**src/rtl/vis_centroid_overlay_pkg.sv**
```systemverilog
// Shared types and width helpers for the centroid overlay block and its divider.
package vis_pkg;

  localparam int QW = 11;

  typedef enum logic [1:0] {
    MODE_PASS  = 2'b00,
    MODE_CROSS = 2'b01,
    MODE_SHORT = 2'b10,
    MODE_DOT   = 2'b11
  } mode_e;

  typedef enum logic [1:0] {
    IDLE  = 2'b00,
    CHECK = 2'b01,
    DIV   = 2'b10,
    DONE  = 2'b11
  } state_e;

  function automatic int clog2(input longint v);
    int r;
    r = 0;
    while ((longint'(1) << r) < v) r = r + 1;
    return r;
  endfunction

  // Area counter must hold IMG_W*IMG_H; moment sums add an 11-bit coordinate on top.
  function automatic int acc_w0(input int w, input int h);
    return clog2(longint'(w) * longint'(h) + 1);
  endfunction

  function automatic int acc_w1(input int w, input int h);
    return acc_w0(w, h) + QW;
  endfunction

  function automatic logic [QW-1:0] abs_diff(input logic [QW-1:0] a, input logic [QW-1:0] b);
    return (a > b) ? a - b : b - a;
  endfunction

endpackage

```
**src/rtl/vis_centroid_overlay_seq_divider.sv**
```systemverilog
// Restoring divider producing an 11-bit quotient, one bit per clock, MSB first.
module seq_divider
  import vis_pkg::*;
#(
  parameter int DW = 24,
  parameter int VW = 13
) (
  input  logic          clk,
  input  logic          rst_n,
  input  logic          start,
  input  logic [DW-1:0] dividend,
  input  logic [VW-1:0] divisor,
  output logic          busy,
  output logic          done,
  output logic [QW-1:0] quotient
);

  localparam int RW = (DW > VW + QW) ? DW : VW + QW;

  logic [RW-1:0] rem_q;
  logic [RW-1:0] dsh_q;
  logic [3:0]    cnt_q;

  // NOTE: state registers use non-blocking assignments so every flop samples pre-edge values.
  always_ff @(posedge clk) begin
    if (!rst_n) begin
      rem_q    <= '0;
      dsh_q    <= '0;
      cnt_q    <= '0;
      busy     <= 1'b0;
      done     <= 1'b0;
      quotient <= '0;
    end else begin
      done <= 1'b0;
      if (start) begin
        rem_q    <= RW'(dividend);
        dsh_q    <= RW'(divisor) << (QW - 1);
        cnt_q    <= 4'(QW - 1);
        quotient <= '0;
        busy     <= 1'b1;
      end else if (busy) begin
        // Quotient is known to fit 11 bits, so the divisor starts pre-shifted by 10.
        if (rem_q >= dsh_q) begin
          rem_q    <= rem_q - dsh_q;
          quotient <= {quotient[QW-2:0], 1'b1};
        end else begin
          quotient <= {quotient[QW-2:0], 1'b0};
        end
        dsh_q <= dsh_q >> 1;
        if (cnt_q == 4'd0) begin
          busy <= 1'b0;
          done <= 1'b1;
        end else begin
          cnt_q <= cnt_q - 4'd1;
        end
      end
    end
  end

endmodule

```
**src/rtl/vis_centroid_overlay.sv**
```systemverilog
// Accumulates foreground moments per frame, divides for the centroid during vblank,
// and overlays a marker at the previous frame's centroid on the live pixel stream.
module vis_centroid_overlay
  import vis_pkg::*;
#(
  parameter int          IMG_W      = 64,
  parameter int          IMG_H      = 64,
  parameter logic [23:0] MARK_COLOR = 24'hFF0000,
  parameter int          THICK      = 0,
  parameter int          ARM        = 8,
  parameter int          MIN_AREA   = 1
) (
  input  logic        clk,
  input  logic        rst_n,
  input  logic        de,
  input  logic        hsync,
  input  logic        vsync,
  input  logic [23:0] pixel_in,
  input  logic [1:0]  mode,
  output logic        de_out,
  output logic        hsync_out,
  output logic        vsync_out,
  output logic [23:0] pixel_out,
  output logic [10:0] x_c,
  output logic [10:0] y_c,
  output logic        valid
);

  localparam int AW0 = acc_w0(IMG_W, IMG_H);
  localparam int AW1 = acc_w1(IMG_W, IMG_H);
  localparam logic [QW-1:0]  LAST_X  = QW'(IMG_W - 1);
  localparam logic [QW-1:0]  THICK_L = QW'(THICK);
  localparam logic [QW-1:0]  ARM_L   = QW'(ARM);
  localparam logic [AW0-1:0] MIN_L   = AW0'(MIN_AREA);

  logic           vsync_d, vs_rise;
  logic [QW-1:0]  x_pos, y_pos;
  logic [AW0-1:0] m00, m00_s;
  logic [AW1-1:0] m10, m01, m10_s, m01_s;
  mode_e          mode_q;
  state_e         state, state_n;
  logic           div_start, res_load, res_clear;
  logic           x_busy, y_busy, x_done, y_done;
  logic [QW-1:0]  x_quo, y_quo, dx, dy;
  logic           mark;

  assign vs_rise = vsync & ~vsync_d;

  always_ff @(posedge clk) begin
    if (!rst_n) begin
      x_pos <= '0;
      y_pos <= '0;
    end else if (vsync) begin
      x_pos <= '0;
      y_pos <= '0;
    end else if (de) begin
      if (x_pos == LAST_X) begin
        x_pos <= '0;
        y_pos <= y_pos + 1'b1;
      end else begin
        x_pos <= x_pos + 1'b1;
      end
    end
  end

  // The last active pixel lands in m00 one edge before the rise, so the snapshot includes it.
  always_ff @(posedge clk) begin
    if (!rst_n) begin
      vsync_d <= 1'b0;
      mode_q  <= MODE_PASS;
      m00     <= '0;
      m10     <= '0;
      m01     <= '0;
      m00_s   <= '0;
      m10_s   <= '0;
      m01_s   <= '0;
    end else begin
      vsync_d <= vsync;
      if (vs_rise) begin
        m00_s  <= m00;
        m10_s  <= m10;
        m01_s  <= m01;
        m00    <= '0;
        m10    <= '0;
        m01    <= '0;
        mode_q <= mode_e'(mode);
      end else if (de && pixel_in[7]) begin
        m00 <= m00 + 1'b1;
        m10 <= m10 + AW1'(x_pos);
        m01 <= m01 + AW1'(y_pos);
      end
    end
  end

  always_ff @(posedge clk) begin
    if (!rst_n) state <= IDLE;
    else        state <= state_n;
  end

  // NOTE: every output of this block gets a default first, so no path leaves a latch behind.
  always_comb begin
    state_n   = state;
    div_start = 1'b0;
    res_load  = 1'b0;
    res_clear = 1'b0;
    unique case (state)
      IDLE: ;
      CHECK: begin
        if (m00_s == '0 || m00_s < MIN_L) begin
          res_clear = 1'b1;
          state_n   = IDLE;
        end else begin
          div_start = 1'b1;
          state_n   = DIV;
        end
      end
      DIV: begin
        if (x_done && y_done) begin
          res_load = 1'b1;
          state_n  = DONE;
        end else if (!x_busy && !y_busy) begin
          state_n = IDLE;
        end
      end
      DONE: state_n = IDLE;
      default: state_n = IDLE;
    endcase
    // A fresh frame end abandons whatever is in flight and restarts on the new snapshot.
    if (vs_rise) begin
      state_n   = CHECK;
      div_start = 1'b0;
      res_load  = 1'b0;
      res_clear = 1'b0;
    end
  end

  seq_divider #(.DW(AW1), .VW(AW0)) u_div_x (
    .clk      (clk),
    .rst_n    (rst_n),
    .start    (div_start),
    .dividend (m10_s),
    .divisor  (m00_s),
    .busy     (x_busy),
    .done     (x_done),
    .quotient (x_quo)
  );

  seq_divider #(.DW(AW1), .VW(AW0)) u_div_y (
    .clk      (clk),
    .rst_n    (rst_n),
    .start    (div_start),
    .dividend (m01_s),
    .divisor  (m00_s),
    .busy     (y_busy),
    .done     (y_done),
    .quotient (y_quo)
  );

  always_ff @(posedge clk) begin
    if (!rst_n) begin
      x_c   <= '0;
      y_c   <= '0;
      valid <= 1'b0;
    end else if (res_clear) begin
      valid <= 1'b0;
    end else if (res_load) begin
      x_c   <= x_quo;
      y_c   <= y_quo;
      valid <= 1'b1;
    end
  end

  assign dx = abs_diff(x_pos, x_c);
  assign dy = abs_diff(y_pos, y_c);

  always_comb begin
    mark = 1'b0;
    if (valid && de) begin
      unique case (mode_q)
        MODE_CROSS: mark = (dx <= THICK_L) || (dy <= THICK_L);
        MODE_SHORT: mark = ((dx <= THICK_L) && (dy <= ARM_L)) ||
                           ((dy <= THICK_L) && (dx <= ARM_L));
        MODE_DOT:   mark = (dx <= THICK_L) && (dy <= THICK_L);
        default:    mark = 1'b0;
      endcase
    end
  end

  always_ff @(posedge clk) begin
    if (!rst_n) begin
      de_out    <= 1'b0;
      hsync_out <= 1'b0;
      vsync_out <= 1'b0;
      pixel_out <= '0;
    end else begin
      de_out    <= de;
      hsync_out <= hsync;
      vsync_out <= vsync;
      pixel_out <= mark ? MARK_COLOR : pixel_in;
    end
  end

endmodule

```
**config.mk**
```make
export PLATFORM = ihp-sg13g2
export DESIGN_NAME = vis_centroid_overlay
export DESIGN_NICKNAME = d
export VERILOG_FILES = /design/src/rtl/vis_centroid_overlay_pkg.sv /design/src/rtl/vis_centroid_overlay_seq_divider.sv /design/src/rtl/vis_centroid_overlay.sv
export SDC_FILE = /design/constraint.sdc
export NUM_CORES = 1
export LEC_CHECK = 0
export ABC_AREA = 1
export BUFFER_PORTS_ARGS = -buffer_cell sg13g2_buf_2
export CAP_MARGIN = 10
export CORE_AREA = 20 20 294 297
export CTS_BUF_LIST = sg13g2_buf_4 sg13g2_buf_8 sg13g2_buf_16
export CTS_CLUSTER_SIZE = 4
export DETAILED_ROUTE_END_ITERATION = 6
export DIE_AREA = 0 0 314 317
export HOLD_SLACK_MARGIN = 0.02
export RECOVER_POWER = 100
export SYNTH_ARGS = -nofsm -noshare
export SYNTH_HDL_FRONTEND = slang
export SYNTH_SLANG_ARGS = --single-unit
```
**constraint.sdc**
```tcl
create_clock -name clk -period 5.9 [get_ports clk]
set_input_delay 0.295 -clock clk [delete_from_list [all_inputs] [get_ports clk]]
set_output_delay 0.295 -clock clk [all_outputs]
set_load 0.01 [all_outputs]
```
# [Yosys cells after proc, flatten, opt, wreduce, memory -nomap -nowiden]
# Index checks and enable logic that the tools add are counted.
# Widths: inputs -> output; s select.
[totals] output_inout_bits=50 input_bits=31 regBits=326 wordCells=160
[op_classes] bitwise_logic=8 mux=46 reduce_logical=38 addsub=13 n_lt_le_gt_ge=9 eq_ne=11
[ops] op="$mux 24" n=7
[ops] op="$mux 23" n=4
[ops] op="$add 24x11->24" n=2
[ops] op="$ge 24x23->1" n=2
[ops] op="$sub 24x23->24" n=2
[ops] op="$sub 11x11->11" n=4
[ops] op="$mux 11" n=3
[ops] op="$mux 4" n=6
[ops] op="$add 11x1->11 const B" n=2
[ops] op="$gt 11x11->1" n=2
[ops] op="$le 11x1->1 const B" n=2
[ops] op="$le 11x4->1 const B" n=2
[ops] op="$mux 1" n=21
[ops] op="$reduce_and 2->1" n=10
[ops] op="$add 13x1->13 const B" n=1
[ops] op="$logic_not 13->1" n=1
[ops] op="$lt 13x1->1 const B" n=1
[ops] op="$eq 11x6->1 const B" n=1
[ops] op="$reduce_or 2->1" n=5
[ops] op="$eq 2x2->1 const B" n=4
[ops] op="$logic_not 4->1" n=2
[ops] op="$reduce_bool 2->1" n=4
[ops] op="$sub 4x1->4 const B" n=2
[ops] op="$logic_and 1x1->1" n=7
[ops] op="other kinds (14)" n=28

# [Depth between registers and ports, before layout]
# Gate-level depths: netlist (run 1).
[depth] word_depth=8 depth_mapped=32 depth_no_buf=30

# [Hierarchy]
# Synthesis (run 1) repeated with hierarchy kept, for this count alone.
[unflattened] hier_cells=2425 area_unflattened_um2=34262.8
[by_module_without_submodules] mod="vis_centroid_overlay" instances=1 seq_area_each_um2=9699.8 cells_per_inst=1335 area_per_inst_um2=19588.1
[by_module_without_submodules] mod="seq_divider" instances=2 seq_area_each_um2=3135.3 cells_per_inst=545 area_per_inst_um2=7337.3

# [Worst setup path before layout (run 1)]
# No wires, ideal clock.
[synth_timing] path_kind="reg-to-reg" start="register y_pos[1]" end="register pixel_out[10]" stages_incl_launch_ff=31 path_slack_ps=3601 setup_time_ps=117 required_ps=5783 arrival_time_ps=2181 n_path_buf=6 path_cell_list="dfrbpq_1 > buf_8 > inv_1 > nand2_1 > nand2_1 > nand2_1 > o21ai_1 > o21ai_1 > nand2_1 > o21ai_1 > nand2_1 > nand2_1 > o21ai_1 > o21ai_1 > nand2_1 > buf_8 > buf_8 > o21ai_1 > xnor2_1 > nand3_1 > nor2_1 > a21oi_1 > nand2_1 > nand2_1 > nand2_1 > nand2b_2 > buf_8 > nand2_1 > buf_4 > buf_8 > nor2b_1"
[synth_via] elab_chain_cells=8
[synth_rtl] item="start: declaration" line_no="vis_centroid_overlay.sv:37" rtl="logic [QW-1:0] x_pos, y_pos;"
[synth_rtl] item="start signal: assignment" line_no="vis_centroid_overlay.sv:59" rtl="y_pos <= y_pos + 1'b1;"
[synth_rtl] item="$sub 11x11->11 / $gt 11x11->1 (equally long branches)" line_no="vis_centroid_overlay_pkg.sv:37" rtl="return (a > b) ? a - b : b - a;"
[synth_rtl] item="$mux 11 (*)" line_no="vis_centroid_overlay_pkg.sv:37"
[synth_rtl] item="$le 11x4->1 / $le 11x1->1 (equally long branches)"
[synth_rtl] item="$logic_and 1x1->1, on equally long branches" line_no="vis_centroid_overlay.sv:181, vis_centroid_overlay.sv:182"
[synth_rtl] item="$logic_or 1x1->1" line_no="vis_centroid_overlay.sv:181" rtl="MODE_SHORT: mark = ((dx <= THICK_L) && (dy <= ARM_L)) ||"
[synth_rtl] item="$pmux 1 s3 (*)" line_no="vis_centroid_overlay.sv:179" rtl="unique case (mode_q)"
[synth_rtl] item="$mux 1 (*)" line_no="vis_centroid_overlay.sv:178" rtl="if (valid && de) begin"
[synth_rtl] item="$reduce_or 2->1 (no line) (*)"
[synth_rtl] item="end signal: assignment" line_no="vis_centroid_overlay.sv:199" rtl="pixel_out <= mark ? MARK_COLOR : pixel_in;"
[synth_rtl] item="end: declaration" line_no="vis_centroid_overlay.sv:23" rtl="output logic [23:0] pixel_out,"
# Every way passes the cells marked *; elsewhere a longest branch is shown, timed or not.
# A chain may end at the register's enable or synchronous reset.

# [Worst setup path in the final report (run 1)]
[layout_timing] start="register u_div_x.dsh_q[1]" end="register u_div_x.rem_q[9]"
[layout_via] elab_chain_cells=4
[layout_rtl] item="start: declaration" line_no="vis_centroid_overlay_seq_divider.sv:21" rtl="logic [RW-1:0] dsh_q;"
[layout_rtl] item="start signal: assignment" line_no="vis_centroid_overlay_seq_divider.sv:37" rtl="dsh_q <= RW'(divisor) << (QW - 1);"
[layout_rtl] item="start signal: assignment" line_no="vis_centroid_overlay_seq_divider.sv:49" rtl="dsh_q <= dsh_q >> 1;"
[layout_rtl] item="$sub 24x23->24" line_no="vis_centroid_overlay_seq_divider.sv:44" rtl="rem_q <= rem_q - dsh_q;"
[layout_rtl] item="$mux 24" line_no="vis_centroid_overlay_seq_divider.sv:43" rtl="if (rem_q >= dsh_q) begin"
[layout_rtl] item="$mux 24" line_no="vis_centroid_overlay_seq_divider.sv:41" rtl="end else if (busy) begin"
[layout_rtl] item="$mux 24" line_no="vis_centroid_overlay_seq_divider.sv:35" rtl="if (start) begin"
[layout_rtl] item="end signal: assignment" line_no="vis_centroid_overlay_seq_divider.sv:36" rtl="rem_q <= RW'(dividend);"
[layout_rtl] item="end signal: assignment" line_no="vis_centroid_overlay_seq_divider.sv:44"
[layout_rtl] item="end: declaration" line_no="vis_centroid_overlay_seq_divider.sv:20" rtl="logic [RW-1:0] rem_q;"
# Parallel ways exist; a longest one is shown, timed or not. The select of a mux whose other input is x is not followed.

==> impl_metrics.env, run 1 <==
export IMPL_layout_common_cells="382 x nand2_1, 328 x inv_1, 326 x dfrbpq_1, 326 x tiehi"
export IMPL_routed_wl_um=64620
export IMPL_wl_per_cell_um=21.76
export IMPL_cts_reportedPaths_clkPinSlew_ns=0.02
export IMPL_dp_hpwl_um=49410
export IMPL_yosys_warnings=1
export IMPL_place_inst=2831
export IMPL_critPathLaunchType="register"
export IMPL_place_ws_ns=2.882
export IMPL_worst_slack_ns=2.700
export IMPL_path_common_cell="nand2_1"
export IMPL_ys_flop_type="dfrbpq_1"
export IMPL_leakage_nw=2309
export IMPL_post_route_util_pct=55.56
export IMPL_place_area_um2=36120
export IMPL_cts_tree="built"
export IMPL_overflow=0
export IMPL_outcome="finished, violations left"
export IMPL_endpoint_kind="register"
export IMPL_fp_dieArea_um2=99540
export IMPL_drv_cap=0
export IMPL_io_buffers=80
export IMPL_rsz0062_at_grt="false"
export IMPL_grt_pass1_wl_um=102600
export IMPL_finalInstanceArea_um2=41370
export IMPL_maxSlewHeadroom_pct=83.83
export IMPL_min_period_over_period_pct=54.23
export IMPL_regArea_um2=15970
export IMPL_hold_viol=0
export IMPL_synth_distinct_cells=35
export IMPL_finalSetupTns_ns=0
export IMPL_antenna_found_initial=0
export IMPL_cp_max_fo=8
export IMPL_ys_seq_area_share_pct=47.71
export IMPL_die_x_um=314
export IMPL_drv_fanout=1
export IMPL_cts_sinks=326
export IMPL_cp_slowest_cell="buf_1"
export IMPL_crit_required_ns=6.18
export IMPL_num_vias=16310
export IMPL_core_um2=74460
export IMPL_placement_rows=72
export IMPL_setup_viol=0
export IMPL_ctsResizeCount=0
export IMPL_critical_path_arrival_ns=3.48
export IMPL_ant_nets=0
export IMPL_layout_drive_gt1_share_pct=5.320
export IMPL_netlist_area_um2=33480
export IMPL_htree_levels=4
export IMPL_start_util_pct=44.96
export IMPL_areaGrowthSynthToFinish_pct=23.59
export IMPL_cts_made_buffers=99
export IMPL_multi_input_area_um2=14080
export IMPL_cts_buffer_depth=3
export IMPL_postCtsSetupRepairBufs=0
export IMPL_fin_nets=2988
export IMPL_grt_start_max_net_pins=17
export IMPL_min_path_type="in -> reg"
export IMPL_yosysTopAreaCell="dfrbpq_1"
export IMPL_r2r_slack_ns=2.70
export IMPL_drv_slew=0
export IMPL_drc_errors=0
export IMPL_powerDensity_nw_per_um2=179.3
export IMPL_worst_setup_path_type="reg -> reg"
export IMPL_grt_pass1_vias=16210
export IMPL_ys_ff_latch=326
export IMPL_die_h_um=317
export IMPL_fmax_ghz=0.3125
export IMPL_cpPeakStageDelay_ns=0.23
export IMPL_final_common_cell="nand2_1"
export IMPL_first_pass_iters=4
export IMPL_gp_congestion=0.4750
export IMPL_tightest_slew_ns=0.4056
export IMPL_final_fill_count=4155
export IMPL_fin_cells=2970
export IMPL_peakVddDrop_mv=3.885
export IMPL_grt_use_total_pct=8.427
export IMPL_viasPerCell=5.492
export IMPL_synthCells=2429
export IMPL_insertedDiodeCount=0
export IMPL_tap_cells=0
export IMPL_yosysTopAreaCellShare_pct=47.71
export IMPL_period_needed_ns=3.200
export IMPL_cts_root_buffer="buf_8"
export IMPL_drt_iter0_drc=771
export IMPL_insertion_delay_ns=0.41
export IMPL_fin_skew_ns=0.008465
export IMPL_avgSynthCellArea_um2=13.78
export IMPL_io_pins=81
export IMPL_violations="fanout limit"
export IMPL_synth_area_top_cells="dfrbpq_1 48%, a21oi_1 8.3%, nand2_1 7.8%, o21ai_1 6.9%, nor2_1 6.5%"
-- critical path, delay by kind of cell (launching register included) --
| family | cells | cell delay, ns |
|---|---|---|
| XOR/XNOR | 1 | 0.12 |
| flip-flops | 1 | 0.21 |
| AO/OA/AOI/OAI | 3 | 0.44 |
| AND/OR/NAND/NOR | 21 | 1.69 |
| buffers and inverters | 3 | 0.62 |
-- power by group --
group	total, mW	switching, mW	internal, mW
combinational	0.573	0.366	0.207
clock	3.71	0.956	2.75
sequential	3.13	0.0345	3.10
total	7.42	1.36	6.06
-- area by class of cell --
class                           instances  area share (%)
Clock inverter                          1         0.01754
Tie cell                              326           5.719
Clock buffer                          113           12.34
Sequential cell                       326           38.60
Inverter                              332           4.385
Timing Repair Buffer                  242           4.912
Multi-Input combinational cell       1630           34.03
-- worst paths after layout --
path                            depth (start not counted)        startpoint               end
worst max-delay path                                   28  u_div_x.dsh_q[1]  u_div_x.rem_q[9]
worst min-delay path                                    3      pixel_in[22]     pixel_out[22]
worst max register to register                         28  u_div_x.dsh_q[1]  u_div_x.rem_q[9]
worst min register to register                          1  u_div_y.cnt_q[3]      u_div_y.done
-- synthesized netlist by cell type (3+ instances only) --
cell and count:
xor2_1 28, a221oi_1 4, buf_8 20, nand2b_2 5, inv_1 325, nand2_2 26
nand2b_1 39, or2_1 4, nor3_2 6, nand4_1 6, nor2_1 301, buf_2 8
and3_1 11, inv_2 6, nor4_1 6, a21oi_2 3, nor3_1 91, nand2_1 362
and2_1 10, nand3_1 49, nand3b_1 3, a21oi_1 305, buf_4 5, xnor2_1 37
a22oi_1 27, nor2b_1 42, buf_1 106, o21ai_1 255, nor2_2 8, dfrbpq_1 326
-- metal layers --
layer   track usage (%)  share of wire (%)  routed length (um)  vias up
Metal1                -                  -                   -     8797
Metal2            21.15                 55               35400     7190
Metal3            13.27                 42               27370      322
Metal4          0.03381                2.9                1849        2
Metal5                0             0.0093                   6        -
-- state kept, by name, indices dropped and copies added (netlist names), 4 cells and up --
name / cells
m01: 24
u_div_y.dsh_q: 23
u_div_x.rem_q: 24
u_div_x.cnt_q: 4
u_div_x.dsh_q: 23
m00_s: 13
u_div_x.quotient: 11
m01_s: 24
m00: 13
u_div_y.cnt_q: 4
y_c: 11
y_pos: 11
m10_s: 24
x_pos: 11
u_div_y.rem_q: 24
m10: 24
pixel_out: 24
u_div_y.quotient: 11
x_c: 11
-- cells by family after synthesis --
kind of cell / share of synthesized area, %
buf+inv: 9.745
compound gates: 16.39
flops: 47.71
simple gates: 23.32
xor+xnor: 2.818
other cells: 0.02168
-- through the flow --
stage | power [mW] | hold slack [ns]
CTS | 7.453 | 0.02172
floorplan | 3.595 | 0.2637
global route | 7.625 | 0.03566
detailed placement | 3.715 | 0.2782
finish | 7.418 | 0.06828
global placement | 3.703 | 0.2806
-- repair_timing --
action,in CTS,in global routing
endpoints found under the hold margin,24,1
hold buffers,24,1
setup endpoints to repair,0,0
(Power assumes the default switching activity.)
==> inputs of run 2 (changes only) <==
clock period = 3.1 ns   (was 5.9 ns; I/O delays follow)
==> run 2 against run 1 <==
  * The run still ends with fanout limit unresolved
  * Sequential share of layout area down 0.27 points
  * Highest routed layer is now Metal4
  * Flip-flop and latch count unchanged
  * Hold slack better by 0.10 ns
  * Wire length about the same
  * Cell area up 0.69%
  * Non-clock buffer count up 16
  * Cell count up 0.54%
  * Largest cell class unchanged
  * Die area unchanged
  * Register-to-register slack worse by 2.4 ns
  * Combinational power up 95%
  * Critical endpoint is now u_div_y.rem_q[20]
==> impl_metrics.env, run 2 (same netlist as run 1, synthesis figures left out) <==
export IMPL_core_um2=74460
export IMPL_layout_common_cells="369 x nand2_1, 327 x inv_1, 326 x dfrbpq_1, 326 x tiehi, 308 x a21oi_1"
export IMPL_setup_viol=0
export IMPL_outcome="finished, violations left"
export IMPL_fin_skew_ns=0.008724
export IMPL_drc_errors=0
export IMPL_wl_per_cell_um=21.65
export IMPL_rr_endpoint="u_div_y.rem_q[20]"
export IMPL_drv_cap=0
export IMPL_cts_buffer_depth=3
export IMPL_io_pins=81
export IMPL_crit_path_end="u_div_y.rem_q[20]"
export IMPL_critical_path_arrival_ns=3.05
export IMPL_layout_drive_gt1_share_pct=6.196
export IMPL_tightest_slew_ns=0.4036
export IMPL_start_util_pct=44.96
export IMPL_placement_rows=72
export IMPL_drv_fanout=1
export IMPL_path_common_cell="nand2_1"
export IMPL_worst_setup_path_type="reg -> reg"
export IMPL_whs_ns=0.1733
export IMPL_cts_made_buffers=99
export IMPL_leakage_nw=2299
export IMPL_die_h_um=317
export IMPL_min_period_over_period_pct=89.35
export IMPL_place_inst=2843
export IMPL_cts_reportedPaths_clkPinSlew_ns=0.02
export IMPL_crit_required_ns=3.38
export IMPL_powerDensity_nw_per_um2=339.3
export IMPL_worst_slack_ns=0.3303
export IMPL_num_vias=16310
export IMPL_grt_use_total_pct=8.484
export IMPL_htree_levels=4
export IMPL_cp_max_fo=7
export IMPL_place_area_um2=36230
export IMPL_cp_slowest_cell="nor2_1"
export IMPL_tap_cells=0
export IMPL_grt_pass1_wl_um=103400
export IMPL_totalPowerFinal_mw=14.14
export IMPL_cts_sinks=326
export IMPL_routed_wl_um=64650
export IMPL_finalSetupTns_ns=0
export IMPL_maxSlewHeadroom_pct=83.91
export IMPL_hold_viol=0
export IMPL_reg2regPathDepth=31
export IMPL_regArea_um2=15970
export IMPL_final_fill_count=4139
export IMPL_overflow=0
export IMPL_io_buffers=80
export IMPL_gp_congestion=0.4748
export IMPL_cts_tree="built"
export IMPL_first_pass_iters=4
export IMPL_r2r_start="u_div_y.dsh_q[0]"
export IMPL_endpoint_kind="register"
export IMPL_areaGrowthSynthToFinish_pct=24.44
export IMPL_min_path_type="in -> reg"
export IMPL_fp_dieArea_um2=99540
export IMPL_violations="fanout limit"
export IMPL_fin_cells=2986
export IMPL_die_x_um=314
export IMPL_drt_iter0_drc=699
export IMPL_postCtsSetupRepairBufs=0
export IMPL_dp_hpwl_um=49200
export IMPL_cpPeakStageDelay_ns=0.26
export IMPL_post_route_util_pct=55.95
export IMPL_insertion_delay_ns=0.41
export IMPL_fin_nets=3004
export IMPL_final_common_cell="nand2_1"
export IMPL_crit_path_start="u_div_y.dsh_q[0]"
export IMPL_insertedDiodeCount=0
export IMPL_critPathLaunchType="register"
export IMPL_fmax_ghz=0.3611
export IMPL_grt_pass1_vias=16480
export IMPL_grt_start_max_net_pins=17
export IMPL_cts_root_buffer="buf_8"
export IMPL_place_ws_ns=0.2377
export IMPL_r2r_slack_ns=0.33
export IMPL_viasPerCell=5.463
export IMPL_antenna_found_initial=0
export IMPL_drv_slew=0
export IMPL_period_needed_ns=2.770
export IMPL_finalInstanceArea_um2=41660
export IMPL_ant_nets=0
export IMPL_peakVddDrop_mv=7.178
export IMPL_multi_input_area_um2=14180
run 2: changes by cell type in the layout (fill, tap and decap cells not counted), moves of 2 or more:
cell / change
buf_1: +7
buf_2: +4
dlygate4sd3_1: +4
nand2_1: -13
nand2_2: +13
nor2_1: -2
nor2_2: +2
nor3_1: -6
nor3_2: +6
run 2: routing by layer:
layer	wire length (um)	share of wire (%)	track usage (%)	vias to the layer above
Metal5	0	0	0	-
Metal4	1816	2.8	0.1437	0
Metal3	27560	43	13.36	305
Metal2	35270	55	21.19	7191
Metal1	-	-	-	8818
run 2: power breakdown:
group	total [mW]	internal, mW	switching (mW)
logic	1.12	0.407	0.709
registers	5.96	5.90	0.0640
clock network	7.06	5.24	1.82
run 2: area by class of cell:
class	count	area share [%]
tie cells	326	5.679
flip-flops and latches	326	38.33
repair buffers	258	5.300
clock buffers	113	12.25
multi-input cells	1630	34.03
inverters	332	4.386
clock inverters	1	0.01742
run 2: worst min-delay path by stage:
stage                              start   endpoint  cells past startpoint
global placement    u_div_x.quotient[10]    x_c[10]                      2
floorplan                          vsync  vsync_out                      2
global route                       rst_n     x_c[9]                      3
CTS                                rst_n     x_c[9]                      3
finish                             rst_n     x_c[9]                      3
detailed placement  u_div_x.quotient[10]    x_c[10]                      2
run 2: critical path: cells and delay by family (launching register included):
| family | cells | cell delay (ns) |
|---|---|---|
| and+or+nand+nor | 27 | 2.03 |
| buffers and inverters | 2 | 0.23 |
| AOI/OAI and AO/OA | 2 | 0.21 |
| DFF | 1 | 0.17 |
run 2: what timing repair did:
action	4_1_cts	5_1_grt
hold buffers	29	0
resized for setup	0	5
endpoints found under the hold margin	30	0
setup endpoints to repair	0	23
==> inputs of run 3 (changes only) <==
ABC_AREA = unset   (was 1)
CORE_AREA = 20 20 303 306   (was 20 20 294 297)
DIE_AREA = 0 0 323 326   (was 0 0 314 317)
==> run 3 against run 2 <==
  * The run still ends with fanout limit unresolved
  * Sequential power shrank 3%
  * Flip-flop and latch count is the same
  * Die area grew 5.8%
  * Sequential share of layout area shrank 1.0 points
  * First-iteration DRC count grew 6.6%
  * Non-clock buffer count grew 1
  * Critical path depth shrank 16
  * Combinational power shrank 71%
  * Wire length shrank 2.7%
  * Register-to-register slack lost 0.04 ns
  * Cell count shrank 6.9%
  * Largest power group unchanged
  * Highest routed layer is now Metal5
==> impl_metrics.env, run 3 <==
export IMPL_ant_nets=0
export IMPL_layout_drive_gt1_share_pct=6.117
export IMPL_layout_common_cells="326 x dfrbpq_1, 326 x tiehi, 246 x nor2_1, 201 x buf_1, 197 x a21oi_1"
export IMPL_io_buffers=80
export IMPL_start_util_pct=45.20
export IMPL_critical_path_arrival_ns=3.01
export IMPL_final_fill_count=4355
export IMPL_synthCells=2344
export IMPL_worst_setup_path_type="reg -> reg"
export IMPL_fin_skew_ns=0.008414
export IMPL_routed_wl_um=62900
export IMPL_cts_root_buffer="buf_16"
export IMPL_drv_cap=0
export IMPL_yosysTopAreaCellShare_pct=44.68
export IMPL_viasPerCell=5.645
export IMPL_fp_dieArea_um2=105300
export IMPL_overflow=0
export IMPL_wl_per_cell_um=22.64
export IMPL_synth_xor_area_share_pct=7.188
export IMPL_cts_reportedPaths_clkPinSlew_ns=0.02
export IMPL_crit_required_ns=3.30
export IMPL_io_pins=81
export IMPL_powerDensity_nw_per_um2=307.9
export IMPL_tightest_slew_ns=0.4439
export IMPL_fmax_ghz=0.3560
export IMPL_violations="fanout limit"
export IMPL_synth_comb_area_leader="simple AND/OR/NAND/NOR gates"
export IMPL_cpPeakStageDelay_ns=0.27
export IMPL_synthMuxAreaShare_pct=3.096
export IMPL_core_um2=79080
export IMPL_critPathLaunchType="register"
export IMPL_yosys_warnings=1
export IMPL_antenna_found_initial=0
export IMPL_synth_most_common_cell="dfrbpq_1"
export IMPL_maxSlewHeadroom_pct=82.30
export IMPL_whs_ns=0.08193
export IMPL_placement_rows=74
export IMPL_drv_slew=0
export IMPL_regArea_um2=15970
export IMPL_cts_made_buffers=99
export IMPL_min_period_over_period_pct=90.61
export IMPL_tap_cells=0
export IMPL_areaGrowthSynthToFinish_pct=19.74
export IMPL_cts_sinks=326
export IMPL_yosys_area_share_simple_pct=24.11
export IMPL_htree_levels=4
export IMPL_hold_viol=0
export IMPL_multi_input_area_um2=16630
export IMPL_outcome="finished, violations left"
export IMPL_first_pass_iters=5
export IMPL_cp_slowest_cell="dfrbpq_1"
export IMPL_path_common_cell="o21ai_1"
export IMPL_dp_hpwl_um=47110
export IMPL_cp_max_fo=8
export IMPL_ys_seq_area_share_pct=44.68
export IMPL_netlist_area_um2=35750
export IMPL_ctsResizeCount=0
export IMPL_cts_tree="built"
export IMPL_period_needed_ns=2.809
export IMPL_setup_viol=0
export IMPL_peakVddDrop_mv=7.129
export IMPL_grt_pass1_wl_um=101200
export IMPL_leakage_nw=2536
export IMPL_endpoint_kind="register"
export IMPL_grt_pass1_vias=15770
export IMPL_ys_top_cells_by_count="326 x dfrbpq_1, 246 x nor2_1, 197 x buf_1"
export IMPL_grt_start_max_net_pins=17
export IMPL_drt_iter0_drc=745
export IMPL_synth_area_top_cells="dfrbpq_1 45%, nor2_1 5.0%, a21oi_1 4.9%, xnor2_1 4.8%, o21ai_1 4.3%"
export IMPL_ys_flop_type="dfrbpq_1"
export IMPL_die_x_um=323
export IMPL_synth_compound_area_share_pct=12.24
export IMPL_synth_distinct_cells=42
export IMPL_totalPowerFinal_mw=13.18
export IMPL_insertion_delay_ns=0.32
export IMPL_avgSynthCellArea_um2=15.25
export IMPL_num_vias=15690
export IMPL_fin_nets=2797
export IMPL_grt_use_total_pct=7.817
export IMPL_drv_fanout=1
export IMPL_gp_congestion=0.4828
export IMPL_cts_buffer_depth=3
export IMPL_insertedDiodeCount=0
export IMPL_drc_errors=0
export IMPL_min_path_type="in -> reg"
export IMPL_yosysTopAreaCell="dfrbpq_1"
export IMPL_worstPathCellList="xnor2_1 > nand3_1 > a221oi_1 > o21ai_1 > a21o_1 > o21ai_1 > buf_2 > mux2_1 > xnor2_1 > and2_1 > or4_1 > o21ai_1 > o21ai_1 > buf_2 > and3_1"
export IMPL_ys_ff_latch=326
export IMPL_die_h_um=326
-- run 3: final cells by class --
cell class | instances | area share, %
Clock inverter | 1 | 0.01696
Sequential cell | 326 | 37.31
Clock buffer | 113 | 11.98
Timing Repair Buffer | 259 | 5.078
Tie cell | 326 | 5.528
Inverter | 96 | 1.234
Multi-Input combinational cell | 1658 | 38.86
-- run 3: power by group --
group          internal, mW  switching [mW]  total (mW)
registers              5.75          0.0167        5.77
clock network          5.26            1.82        7.08
logic                 0.121           0.209       0.330
total                  11.1            2.04        13.2
-- run 3: what timing repair did --
action | in CTS | in global routing
setup buffers | 0 | 3
hold buffers | 26 | 0
endpoints found under the setup margin | 0 | 23
hold endpoints to repair | 26 | 0
-- run 3: worst paths after layout --
path	startpoint	endpoint	slack [ns]	cells after the start
worst max register to register	y_c[3]	pixel_out[15]	0.29	15
worst min register to register	m10_s[22]	u_div_x.rem_q[22]	0.28	2
worst max-delay path	y_c[3]	pixel_out[15]	0.29	15
worst min-delay path	de	de_out	0.08	2
-- run 3: stage by stage --
step / area (um^2) / setup WS, ns / TNS, ns / std cells / util, %
2_1_floorplan: 38100 / 0.7535 / 0 / 2669 / -
4_1_cts: 42920 / 0.1337 / 0 / 2776 / 54.27
6_report: 42800 / 0.2909 / 0 / 2779 / 54.12
5_1_grt: 42800 / -0.01206 / -0.01206 / 2779 / 54.12
3_5_place_dp: 37360 / 0.1504 / 0 / 2636 / 47.24
3_3_place_gp: 37360 / 0.2113 / 0 / 2636 / 47.24
-- run 3: cell families (layout without fill, tap and decap cells) --
| group | after synthesis | after routing |
|---|---|---|
| simple gates | 976 | 976 |
| other cells | 1 | 326 |
| flops | 326 | 326 |
| xor+xnor | 177 | 177 |
| buf+inv | 359 | 469 |
| mux | 61 | 61 |
| compound gates | 444 | 444 |
-- run 3: critical path, delay by kind of cell, from the launching register on --
kind                   cells  cell delay (ns)
buffers and inverters      2             0.30
AND/OR/NAND/NOR            4             0.53
XOR/XNOR                   2             0.35
AO/OA/AOI/OAI              6             1.06
multiplexers               1             0.18
flip-flops                 1             0.27
-- run 3: per-layer routing --
layer | track usage, % | up-vias | routed length [um]
Metal2 | 20.32 | 6943 | 36060
Metal3 | 11.75 | 224 | 25630
Metal4 | 0 | 2 | 1209
Metal1 | - | 8519 | -
Metal5 | 0 | - | 3
